`src/rtl/mem_pkg.sv`:
```
// Shared types and helpers for the MEM-stage data-memory access controller.
package mem_pkg;

  localparam int LANES = 8;

  typedef enum logic [1:0] {
    SZ_B = 2'd0,
    SZ_H = 2'd1,
    SZ_W = 2'd2,
    SZ_D = 2'd3
  } mem_size_e;

  typedef enum logic [2:0] {
    IDLE = 3'd0,
    REQ  = 3'd1,
    WAIT = 3'd2,
    DONE = 3'd3,
    ERR  = 3'd4
  } mem_state_e;

  function automatic logic [3:0] size_bytes(input mem_size_e size);
    logic [3:0] bytes;
    case (size)
      SZ_B:    bytes = 4'd1;
      SZ_H:    bytes = 4'd2;
      SZ_W:    bytes = 4'd4;
      default: bytes = 4'd8;
    endcase
    return bytes;
  endfunction

endpackage

```
`src/rtl/mem_access_ctrl_if.sv`:
```
// Pipeline-side request/response and dmem-side bus of the MEM-stage access controller.
interface mem_access_ctrl_if
  import mem_pkg::*;
#(
  parameter int ADDR_W = 64,
  parameter int DATA_W = 64
) ();

  logic              req_valid;
  logic              req_is_store;
  logic [ADDR_W-1:0] req_addr;
  mem_size_e         req_size;
  logic [DATA_W-1:0] req_wdata;
  logic              req_ready;

  logic              dmem_req_valid;
  logic              dmem_req_ready;
  logic [ADDR_W-1:0] dmem_addr;
  logic              dmem_we;
  logic [DATA_W-1:0] dmem_wdata;
  logic [LANES-1:0]  dmem_wstrb;
  logic              dmem_resp_valid;
  logic [DATA_W-1:0] dmem_resp_rdata;

  logic [DATA_W-1:0] mem_rdata;
  logic              mem_valid;
  logic              misaligned;
  logic              mem_stall;

  // The controller sits on the slave side; pipeline and dmem models drive the master side.
  modport slave (
    input  req_valid, req_is_store, req_addr, req_size, req_wdata,
    input  dmem_req_ready, dmem_resp_valid, dmem_resp_rdata,
    output req_ready,
    output dmem_req_valid, dmem_addr, dmem_we, dmem_wdata, dmem_wstrb,
    output mem_rdata, mem_valid, misaligned, mem_stall
  );

  modport master (
    output req_valid, req_is_store, req_addr, req_size, req_wdata,
    output dmem_req_ready, dmem_resp_valid, dmem_resp_rdata,
    input  req_ready,
    input  dmem_req_valid, dmem_addr, dmem_we, dmem_wdata, dmem_wstrb,
    input  mem_rdata, mem_valid, misaligned, mem_stall
  );

endinterface

```
`src/rtl/mem_align_shifter.sv`:
```
// Byte-lane alignment for one access: strobes, store-data placement, load-data extraction
// and the natural-alignment check, all derived from size and the offset within a doubleword.
module mem_align_shifter
  import mem_pkg::*;
#(
  parameter int DATA_W = 64
) (
  input  mem_size_e         i_size,
  input  logic [2:0]        i_offset,
  input  logic              i_isStore,
  input  logic [DATA_W-1:0] i_wdata,
  input  logic [DATA_W-1:0] i_rdata,
  output logic [LANES-1:0]  o_wstrb,
  output logic [DATA_W-1:0] o_wdata,
  output logic [DATA_W-1:0] o_rdata,
  output logic              o_misaligned
);

  logic [3:0]       w_bytes;
  logic [5:0]       w_shamt;
  logic [2:0]       w_alignMask;
  logic [LANES-1:0] w_laneMask;

  // Loads never assert strobes so dmem cannot mistake them for partial writes.
  always_comb begin
    w_bytes      = size_bytes(i_size);
    w_shamt      = {i_offset, 3'b000};
    w_alignMask  = 3'(w_bytes - 4'd1);
    w_laneMask   = LANES'((9'd1 << w_bytes) - 9'd1);
    o_misaligned = |(i_offset & w_alignMask);
    o_wstrb      = i_isStore ? LANES'(w_laneMask << i_offset) : '0;
    o_wdata      = i_wdata << w_shamt;
    o_rdata      = i_rdata >> w_shamt;
  end

endmodule

```
`src/rtl/mem_access_ctrl.sv`:
```
// MEM-stage data-memory access controller: one load/store per transaction, doubleword-aligned
// dmem request, addressed byte returned at bit 0, pipeline stalled while the access is in flight.
module mem_access_ctrl
  import mem_pkg::*;
#(
  parameter int ADDR_W = 64,
  parameter int DATA_W = 64
) (
  input  logic            clk,
  input  logic            reset,
  mem_access_ctrl_if.slave bus
);

  mem_state_e        r_state;
  mem_size_e         r_size;
  logic [2:0]        r_offset;
  logic              r_store;

  logic [ADDR_W-1:0] r_dmemAddr;
  logic [DATA_W-1:0] r_dmemWdata;
  logic [LANES-1:0]  r_dmemWstrb;
  logic              r_dmemWe;
  logic              r_dmemReqValid;

  logic              r_reqReady;
  logic              r_memValid;
  logic              r_misaligned;
  logic              r_memStall;
  logic [DATA_W-1:0] r_memRdata;

  logic              w_idle;
  mem_size_e         w_size;
  logic [2:0]        w_offset;
  logic              w_isStore;
  logic [LANES-1:0]  w_wstrb;
  logic [DATA_W-1:0] w_wdata;
  logic [DATA_W-1:0] w_rdata;
  logic              w_misaligned;

  // In IDLE the shifter looks at the incoming op; afterwards it sees the latched one,
  // which is what the response path needs for the read-data shift.
  assign w_idle    = (r_state == IDLE);
  assign w_size    = w_idle ? bus.req_size     : r_size;
  assign w_offset  = w_idle ? bus.req_addr[2:0] : r_offset;
  assign w_isStore = w_idle ? bus.req_is_store : r_store;

  mem_align_shifter #(
    .DATA_W (DATA_W)
  ) u_alignShifter (
    .i_size       (w_size),
    .i_offset     (w_offset),
    .i_isStore    (w_isStore),
    .i_wdata      (bus.req_wdata),
    .i_rdata      (bus.dmem_resp_rdata),
    .o_wstrb      (w_wstrb),
    .o_wdata      (w_wdata),
    .o_rdata      (w_rdata),
    .o_misaligned (w_misaligned)
  );

  always_ff @(posedge clk or posedge reset) begin
    if (reset) begin
      r_state        <= IDLE;
      r_size         <= SZ_B;
      r_offset       <= '0;
      r_store        <= 1'b0;
      r_dmemAddr     <= '0;
      r_dmemWdata    <= '0;
      r_dmemWstrb    <= '0;
      r_dmemWe       <= 1'b0;
      r_dmemReqValid <= 1'b0;
      r_reqReady     <= 1'b1;
      r_memValid     <= 1'b0;
      r_misaligned   <= 1'b0;
      r_memStall     <= 1'b0;
      r_memRdata     <= '0;
    end else begin
      case (r_state)
        IDLE: begin
          if (bus.req_valid) begin
            r_size      <= bus.req_size;
            r_offset    <= bus.req_addr[2:0];
            r_store     <= bus.req_is_store;
            r_dmemAddr  <= {bus.req_addr[ADDR_W-1:3], 3'b000};
            r_dmemWdata <= w_wdata;
            r_dmemWstrb <= w_wstrb;
            r_dmemWe    <= bus.req_is_store;
            r_reqReady  <= 1'b0;
            if (w_misaligned) begin
              r_state      <= ERR;
              r_misaligned <= 1'b1;
            end else begin
              r_state        <= REQ;
              r_dmemReqValid <= 1'b1;
              r_memStall     <= 1'b1;
            end
          end
        end
        REQ: begin
          if (bus.dmem_req_ready) begin
            r_state        <= WAIT;
            r_dmemReqValid <= 1'b0;
          end
        end
        WAIT: begin
          if (bus.dmem_resp_valid) begin
            r_state    <= DONE;
            r_memRdata <= r_store ? '0 : w_rdata;
            r_memValid <= 1'b1;
            r_memStall <= 1'b0;
          end
        end
        DONE: begin
          r_state    <= IDLE;
          r_memValid <= 1'b0;
          r_reqReady <= 1'b1;
        end
        ERR: begin
          r_state      <= IDLE;
          r_misaligned <= 1'b0;
          r_reqReady   <= 1'b1;
        end
        default: begin
          r_state        <= IDLE;
          r_dmemReqValid <= 1'b0;
          r_memValid     <= 1'b0;
          r_misaligned   <= 1'b0;
          r_memStall     <= 1'b0;
          r_reqReady     <= 1'b1;
        end
      endcase
    end
  end

  assign bus.req_ready      = r_reqReady;
  assign bus.dmem_req_valid = r_dmemReqValid;
  assign bus.dmem_addr      = r_dmemAddr;
  assign bus.dmem_we        = r_dmemWe;
  assign bus.dmem_wdata     = r_dmemWdata;
  assign bus.dmem_wstrb     = r_dmemWstrb;
  assign bus.mem_rdata      = r_memRdata;
  assign bus.mem_valid      = r_memValid;
  assign bus.misaligned     = r_misaligned;
  assign bus.mem_stall      = r_memStall;

endmodule

```
`src/flat_wrapper.sv`:
```
// flat-port wrapper written by rule: the top's interface ports become plain ports
module mem_access_ctrl_flat import mem_pkg::*;
#(
  parameter int ADDR_W = 64,
  parameter int DATA_W = 64
)
  (clk, reset, bus_req_valid, bus_req_is_store, bus_req_addr, bus_req_size, bus_req_wdata, bus_dmem_req_ready, bus_dmem_resp_valid, bus_dmem_resp_rdata, bus_req_ready, bus_dmem_req_valid, bus_dmem_addr, bus_dmem_we, bus_dmem_wdata, bus_dmem_wstrb, bus_mem_rdata, bus_mem_valid, bus_misaligned, bus_mem_stall);
  mem_access_ctrl_if #(.ADDR_W(ADDR_W), .DATA_W(DATA_W)) bus_i ();
  input  logic clk;
  input  logic reset;
  input wire logic [$bits(bus_i.req_valid)-1:0] bus_req_valid;
  input wire logic [$bits(bus_i.req_is_store)-1:0] bus_req_is_store;
  input wire logic [$bits(bus_i.req_addr)-1:0] bus_req_addr;
  input wire logic [$bits(bus_i.req_size)-1:0] bus_req_size;
  input wire logic [$bits(bus_i.req_wdata)-1:0] bus_req_wdata;
  input wire logic [$bits(bus_i.dmem_req_ready)-1:0] bus_dmem_req_ready;
  input wire logic [$bits(bus_i.dmem_resp_valid)-1:0] bus_dmem_resp_valid;
  input wire logic [$bits(bus_i.dmem_resp_rdata)-1:0] bus_dmem_resp_rdata;
  output wire logic [$bits(bus_i.req_ready)-1:0] bus_req_ready;
  output wire logic [$bits(bus_i.dmem_req_valid)-1:0] bus_dmem_req_valid;
  output wire logic [$bits(bus_i.dmem_addr)-1:0] bus_dmem_addr;
  output wire logic [$bits(bus_i.dmem_we)-1:0] bus_dmem_we;
  output wire logic [$bits(bus_i.dmem_wdata)-1:0] bus_dmem_wdata;
  output wire logic [$bits(bus_i.dmem_wstrb)-1:0] bus_dmem_wstrb;
  output wire logic [$bits(bus_i.mem_rdata)-1:0] bus_mem_rdata;
  output wire logic [$bits(bus_i.mem_valid)-1:0] bus_mem_valid;
  output wire logic [$bits(bus_i.misaligned)-1:0] bus_misaligned;
  output wire logic [$bits(bus_i.mem_stall)-1:0] bus_mem_stall;
  assign bus_i.req_valid = bus_req_valid;
  assign bus_i.req_is_store = bus_req_is_store;
  assign bus_i.req_addr = bus_req_addr;
  assign bus_i.req_size = bus_req_size;
  assign bus_i.req_wdata = bus_req_wdata;
  assign bus_i.dmem_req_ready = bus_dmem_req_ready;
  assign bus_i.dmem_resp_valid = bus_dmem_resp_valid;
  assign bus_i.dmem_resp_rdata = bus_dmem_resp_rdata;
  assign bus_req_ready = bus_i.req_ready;
  assign bus_dmem_req_valid = bus_i.dmem_req_valid;
  assign bus_dmem_addr = bus_i.dmem_addr;
  assign bus_dmem_we = bus_i.dmem_we;
  assign bus_dmem_wdata = bus_i.dmem_wdata;
  assign bus_dmem_wstrb = bus_i.dmem_wstrb;
  assign bus_mem_rdata = bus_i.mem_rdata;
  assign bus_mem_valid = bus_i.mem_valid;
  assign bus_misaligned = bus_i.misaligned;
  assign bus_mem_stall = bus_i.mem_stall;
  mem_access_ctrl #(.ADDR_W(ADDR_W), .DATA_W(DATA_W)) u_core (.clk(clk), .reset(reset), .bus(bus_i));
endmodule
```
`config.mk`:
```
export PLATFORM = asap7
export DESIGN_NAME = mem_access_ctrl_flat
export DESIGN_NICKNAME = d
export VERILOG_FILES = /design/src/rtl/mem_pkg.sv /design/src/rtl/mem_access_ctrl_if.sv /design/src/rtl/mem_align_shifter.sv /design/src/rtl/mem_access_ctrl.sv /design/src/flat_wrapper.sv
export SDC_FILE = /design/constraint.sdc
export NUM_CORES = 1
export LEC_CHECK = 0
export ABC_AREA = 1
export BUFFER_PORTS_ARGS = -buffer_cell BUFx2_ASAP7_75t_R
export CORE_MARGIN = 0.75
export CORE_UTILIZATION = 50
export CORNER = TC
export CTS_CLUSTER_SIZE = 12
export DETAILED_ROUTE_END_ITERATION = 16
export GPL_TIMING_DRIVEN = 1
export HOLD_SLACK_MARGIN = 15.0
export PLACE_DENSITY = 0.76
export SLEW_MARGIN = 40
export SYNTH_ARGS = -nofsm -noshare
export SYNTH_HDL_FRONTEND = slang
export SYNTH_HIERARCHICAL = 1
export SYNTH_MINIMUM_KEEP_SIZE = 0
export SYNTH_SLANG_ARGS = --single-unit
```
`constraint.sdc`:
```
# times in ps, capacitances in fF
create_clock -name clk -period 2270 [get_ports clk]
set_clock_uncertainty 5 [all_clocks]
set_input_delay 227 -clock clk [delete_from_list [all_inputs] [get_ports clk]]
set_output_delay 227 -clock clk [all_outputs]
set_load 5 [all_outputs]
```
### Word level (Yosys, flattened, before mapping)

Cells that the tools add are included.

| storage, ports and cells | value |
|---|---|
| flip-flop bits (word level) | 211 |
| output and inout port bits | 206 |
| input bits | 200 |

| cells by class | value |
|---|---|
| shifts and indexed selects | 4 |
| equality and inequality tests | 11 |
| add/sub/neg operators | 2 |
| reduce and logical (&&, ||, !) cells | 16 |
| bitwise operators | 6 |
| multiplexer cells | 24 |

Operators by type and width:

| operator | number |
|---|---|
| $mux 64 | 1 |
| $shl 64x6->64 | 1 |
| $shr 64x6->64 | 1 |
| $mux 3 | 5 |
| $reduce_or 3->1 | 5 |
| $pmux 4 s3 | 1 |
| $ne 2x2->1 const B | 5 |
| $mux 1 | 9 |
| $pmux 3 s3 | 1 |
| $mux 8 | 1 |
| $reduce_and 2->1 | 4 |
| $reduce_and 4->1 | 2 |
| $shl 1x4->8 const A | 1 |
| $shl 8x3->8 | 1 |
| $sub 8x1->8 const B | 1 |
| $eq 3x2->1 const B | 2 |
| $pmux 1 s2 | 3 |
| $pmux 1 s3 | 2 |
| $reduce_and 3->1 | 2 |
| $not 1->1 | 5 |
| $and 3x3->3 | 1 |
| $eq 3x1->1 const B | 1 |
| $eq 3x3->1 const B | 1 |
| $logic_not 3->1 | 1 |
| other kinds (6) | 6 |

### Logic depth before layout (Yosys ltp)

| depth | value |
|---|---|
| word-level depth | 10 |
| depth in mapped cells | 20 |

### By module

The synthesis kept the hierarchy.

By module, submodules not included:

| module | cells an instance | times used | sequential area each (um^2) | area an instance (um^2) |
|---|---|---|---|---|
| mem_access_ctrl | 965 | 1 | 79.986 | 139.793 |
| mem_align_shifter | 815 | 1 | 0.000 | 80.613 |

### Worst setup path before layout

OpenSTA, ideal clock, no wires.

| timing path | value |
|---|---|
| kind | input-to-reg |
| from | input bus_req_addr[0] |
| to | register u_core.r_dmemReqValid (netlist: u_core/bus.dmem_req_valid) |
| path buffers | 3 |
| setup time | 23.7 ps |
| slack | 1769.0 ps |
| data arrival time | 472.4 ps |
| required time | 2241.3 ps |
| stages | 14 |
| cells stage by stage | AO21x1 -> BUFx6f -> BUFx6f -> BUFx4f -> AOI21x1 -> INVx1 -> AO21x1 -> INVx1 -> NAND2x1 -> NAND2x1 -> NAND2x1 -> NOR2x1 -> NAND3x1 -> NAND2x1 |

| between the ends | value |
|---|---|
| word-level cells in the longest chain between the ends | 5 |

Ends and longest elaborated chain:

| item | RTL line | text |
|---|---|---|
| start: declaration | flat_wrapper.sv:13 | `input wire logic [$bits(bus_i.req_addr)-1:0] bus_req_addr;` |
| $mux 3 | mem_access_ctrl.sv:44 | `assign w_offset = w_idle ? bus.req_addr[2:0] : r_offset;` |
| $and 3x3->3 | mem_align_shifter.sv:30 | `o_misaligned = \|(i_offset & w_alignMask);` |
| $reduce_or 3->1 | mem_align_shifter.sv:30 |  |
| net u_core.w_misaligned | mem_access_ctrl.sv:38 | `logic w_misaligned;` |
| $ne 2x2->1 (no line) | n/a |  |
| $reduce_and 4->1 (no line) | n/a |  |
| end signal: assignment | mem_access_ctrl.sv:71 | `r_dmemReqValid <= 1'b0;` |
| end signal: assignment | mem_access_ctrl.sv:94 | `r_dmemReqValid <= 1'b1;` |
| end signal: assignment | mem_access_ctrl.sv:102 | `r_dmemReqValid <= 1'b0;` |
| end: declaration | mem_access_ctrl.sv:23 | `logic r_dmemReqValid;` |

The timed path passes the listed nets, and every way through them passes these cells.
A chain may end at the register's enable or synchronous reset.

### Worst setup path in the final report

| timing path | value |
|---|---|
| from | register u_core.r_state[2] |
| to | register u_core.r_dmemWdata[58] (netlist: u_core/bus.dmem_wdata[58]) |

| between the ends | value |
|---|---|
| word-level cells in the longest chain between the ends | 3 |

Ends and longest elaborated chain:

| item | RTL line | text |
|---|---|---|
| start: declaration | mem_access_ctrl.sv:14 | `mem_state_e r_state;` |
| start signal: assignment | mem_access_ctrl.sv:63 | `r_state <= IDLE;` |
| start signal: assignment | mem_access_ctrl.sv:90 | `r_state <= ERR;` |
| start signal: assignment | mem_access_ctrl.sv:93 | `r_state <= REQ;` |
| $logic_not 3->1 | mem_access_ctrl.sv:42 | `assign w_idle = (r_state == IDLE);` |
| $mux 3 | mem_access_ctrl.sv:44 |  |
| net u_core.w_offset[2] | mem_access_ctrl.sv:33 | `logic [2:0] w_offset;` |
| $shl 64x6->64 | mem_align_shifter.sv:32 | `o_wdata = i_wdata << w_shamt;` |
| net u_core.w_wdata[58] | mem_access_ctrl.sv:36 | `logic [DATA_W-1:0] w_wdata;` |
| end signal: assignment | mem_access_ctrl.sv:85 | `r_dmemWdata <= w_wdata;` |
| end: declaration | mem_access_ctrl.sv:20 | `logic [DATA_W-1:0] r_dmemWdata;` |

The timed path passes the listed nets, and every way through them passes these cells.

==> flow_summary_export.csv <==
group,metric,value,unit
layout,area_growth,19.80,%
critical_path,crit_start,"u_core/r_state[2]",
critical_path,crit_arrival,678,ps
min_path,hold_depth,3,
place,dp_slack,1631,ps
floorplan,core,435.6,sq um
logic_synthesis,netlist_instances,1780,
logic_synthesis,ys_seq_elements,211,
cts,cts_tree,"built",
cts,htreeDepth,1,
cts,clkSlewWorstSetupHoldPaths,15,ps
power_and_ir_drop,ir_worst_vdd,0.001771,V
global_routing,grt_pass1_wl,9.086,mm
power_and_ir_drop,powerDensity,3755,mW/mm^2
timing,setup_viol,0,
cts,cts_sinks,211,
power_and_ir_drop,p_sw_share,52.01,%
route,finalWirelength,6.064,mm
power_and_ir_drop,switchingPower,0.5157,mW
floorplan,start_util,50.60,%
critical_path,cp_max_fo,73,
power_and_ir_drop,power,0.9915,mW
power_and_ir_drop,p_clk_share,10.6,%
layout,layout-drive-gt1-share,25.70,%
route,ant_nets,0,
global_routing,grt_max_degree,88,
critical_path,crit_path_frequent_cell,"BUFx6f",
route,post_drt_wl_per_cell,2.448,um
floorplan,die_x,22.50,um
global_routing,grtUsagem2,35.48,%
route,post_drt_via_cell_ratio,7.377,
cts,numCtsBuffers,28,
global_routing,grt-busiest-layer,"M2",
route,wl_m3,2.568,mm
logic_synthesis,ys_top_cells_by_count,"NAND2x1 (316), INVx1 (234), DFFASRHQNx1 (211), AND3x1 (184), AO21x1 (184)",
global_routing,overflow,0,
critical_path,cp-endpoint,"u_core/bus.dmem_wdata[58]",
place,place.gp.congestion,0.5885,
floorplan,dieArea,506.0,sq um
critical_path,path_cells,"INVx2 -> NOR2x2 -> BUFx6f -> NOR2x1 -> AO21x2 -> INVx5 -> BUFx6f -> OAI21x1 -> NAND2x1 -> AND3x1 -> AO21x1",
timing,fin_tns_setup,0,ps
floorplan,ios,406,
place,port_buffers,402,
place,hpwl,4.473,mm
timing,slew_headroom,33.34,%
logic_synthesis,yosysSeqAreaShare,36.29,%
logic_synthesis,synth_comb_area_leader,"simple AND/OR/NAND/NOR gates",
timing,fin_crit_sh,26.51,%
min_path,holdCritPathClass,"reg2reg",
outcome,status,"finished clean",
floorplan,die_y,22.50,um
logic_synthesis,synth.avg_cell_area,0.1238,sq um
critical_path,reg2regPathDepth,11,
layout,nNetsFinal,2503,
logic_synthesis,synthXorXnorAreaFrac,0,%
critical_path,cp_slowest_stage_delay,92,ps
floorplan,fp-row-count,77,
cts,cts_buffer_depth,3,
timing,rsz0062_at_grt,"false",
timing,period_minus_slack,601.9,ps
global_routing,m3_usage,24.30,%
logic_synthesis,yosysTopAreaCell,"DFFASRHQNx1",
critical_path,r2r_end,"u_core/bus.dmem_wdata[58]",
power_and_ir_drop,intPower,0.4756,mW
logic_synthesis,synth-compound-area-share,24.89,%
power_and_ir_drop,power_frac_seq,17.5,%
cts,cts-root-buf,"BUFx4",
critical_path,slowest_stage,"DFFASRHQNx1",
logic_synthesis,synth_area_leaders,"DFFASRHQNx1 (36%), NAND2x1 (13%), AOI21x1 (7.7%)",
logic_synthesis,synth-simple-area-share,26.83,%
critical_path,startpoint_type,"flip-flop",
cts,insertion_delay,102,ps
logic_synthesis,synth_ff_type,"DFFASRHQNx1",
critical_path,reg2reg_from,"u_core/r_state[2]",
critical_path,ff2ff_setup_slack,1668,ps
global_routing,first_global_vias,16210,
critical_path,endpoint_kind,"flip-flop",
route,vias,18270,
timing,hold_viol,0,
global_routing,grt_use_total,14.03,%
route,drc_errors,0,
critical_path,cp.required,2347,ps
logic_synthesis,synth-adder-area-share,0,%
place,place_area,253.6,sq um
route,wl_m2,2.222,mm
route,m4WireLength,994,um
cts,hold_buffers,0,
timing,tightest_slew,213.3,ps
timing,fmax,1.662,GHz
layout,fin_area,264.0,sq um
layout,diodes,0,
route,drtIter0Drc,417,
power_and_ir_drop,power.leakage,190.3,nW
cts,cts_setup_buffers,0,
logic_synthesis,yosysWarnings,34,
logic_synthesis,ys_types,30,
logic_synthesis,async_reset_ff_share,100.0,%
logic_synthesis,synth_most_common_cell,"NAND2x1",
route,first_pass_iters,4,
logic_synthesis,synth_area,220.4,sq um
timing,finalWorstSetupSlack,1668,ps
global_routing,grtUsagem4,6.262,%
run,cap_violations,0,
timing,maxSlewViolCount,0,
power_and_ir_drop,comb_power_share,72.0,%
logic_synthesis,netlist.area_leader.share,36.29,%
critical_path,crit_type,"reg2reg",
cts,cts_resized,0,
-- cells by family (layout without fill, tap and decap cells) --
group | after synthesis | count (layout)
other | 2 | 214
AND/OR/NAND/NOR | 650 | 650
buffers and inverters | 393 | 724
AO/OA/AOI/OAI | 524 | 524
flip-flops | 211 | 211
-- cell type report --
class | count | area, sq um
Sequential cell | 211 | 79.99
Inverter | 239 | 10.72
Multi-Input combinational cell | 1174 | 114.0
Clock inverter | 4 | 0.3353
Tie cell | 214 | 9.360
Timing Repair Buffer | 435 | 37.75
Clock buffer | 46 | 7.363
Fill cell | 2401 | 171.5
Tap cell | 154 | 4.491
-- registers in the layout, indices dropped and copies added (netlist names), 2 cells and up --
signal and flops:
u_core/bus.dmem_wdata 64, u_core/bus.mem_rdata 64, u_core/bus.dmem_addr 61, u_core/bus.dmem_wstrb 8, u_core/r_offset 3, u_core/r_state 3, u_core/r_size 2
-- layout by cell type, fill, tap and decap left out, drive strengths merged, types with 37 or more instances in the layout --
cell type,Yosys,final
AND4,65,65
OAI21,121,121
AND3,184,184
AOI21,146,146
NAND2,332,332
BUF,154,481
AO21,215,215
NOR2,37,37
OA21,40,40
INV,239,243
DFFASRHQN,211,211
TIEHI,1,211
-- power by group through the flow --
| stage | clock (mW) | sequential, mW | combinational, mW |
|---|---|---|---|
| global route | 0.109 | 0.175 | 0.741 |
| finish | 0.105 | 0.173 | 0.714 |
| global placement | 0 | 0.175 | 0.673 |
| CTS | 0.105 | 0.173 | 0.696 |
| detailed placement | 0 | 0.175 | 0.695 |
| floorplan | 0 | 0.174 | 0.609 |
-- metrics by stage --
stage,util (%),hold WS (ps),std cells
2_1_floorplan,-,60.50,1992
3_3_place_gp,57.28,63.09,2408
3_5_place_dp,58.22,63.61,2419
4_1_cts,59.99,63.70,2469
5_1_grt,60.62,65.99,2477
6_report,60.62,62.79,2477
-- worst max-delay path: cells and delay by family, from the launching register on --
kind | cells | cell delay (ps)
and+or+nand+nor | 4 | 101
AOI/OAI and AO/OA | 3 | 100
DFF | 1 | 92
buffers and inverters | 4 | 192
-- routing by layer --
| layer | share of wire (%) | vias to the layer above |
|---|---|---|
| M7 | 0 | - |
| M6 | 0 | 0 |
| M5 | 4.6 | 0 |
| M4 | 16 | 283 |
| M3 | 42 | 1602 |
| M2 | 37 | 9732 |
| M1 | - | 6656 |
-- how the worst min path moves through the flow --
stage | from | endpoint | slack [ps]
2_1_floorplan | u_core/bus.mem_valid | u_core/bus.mem_valid | 61
3_3_place_gp | u_core/bus.mem_valid | u_core/bus.mem_valid | 63
3_5_place_dp | u_core/bus.mem_valid | u_core/bus.mem_valid | 64
4_1_cts | u_core/bus.mem_valid | u_core/bus.mem_valid | 64
5_1_grt | u_core/bus.mem_valid | u_core/bus.mem_valid | 66
6_report | u_core/bus.dmem_req_valid | u_core/bus.dmem_req_valid | 63
Note: power is estimated with default switching activity, not from simulation.
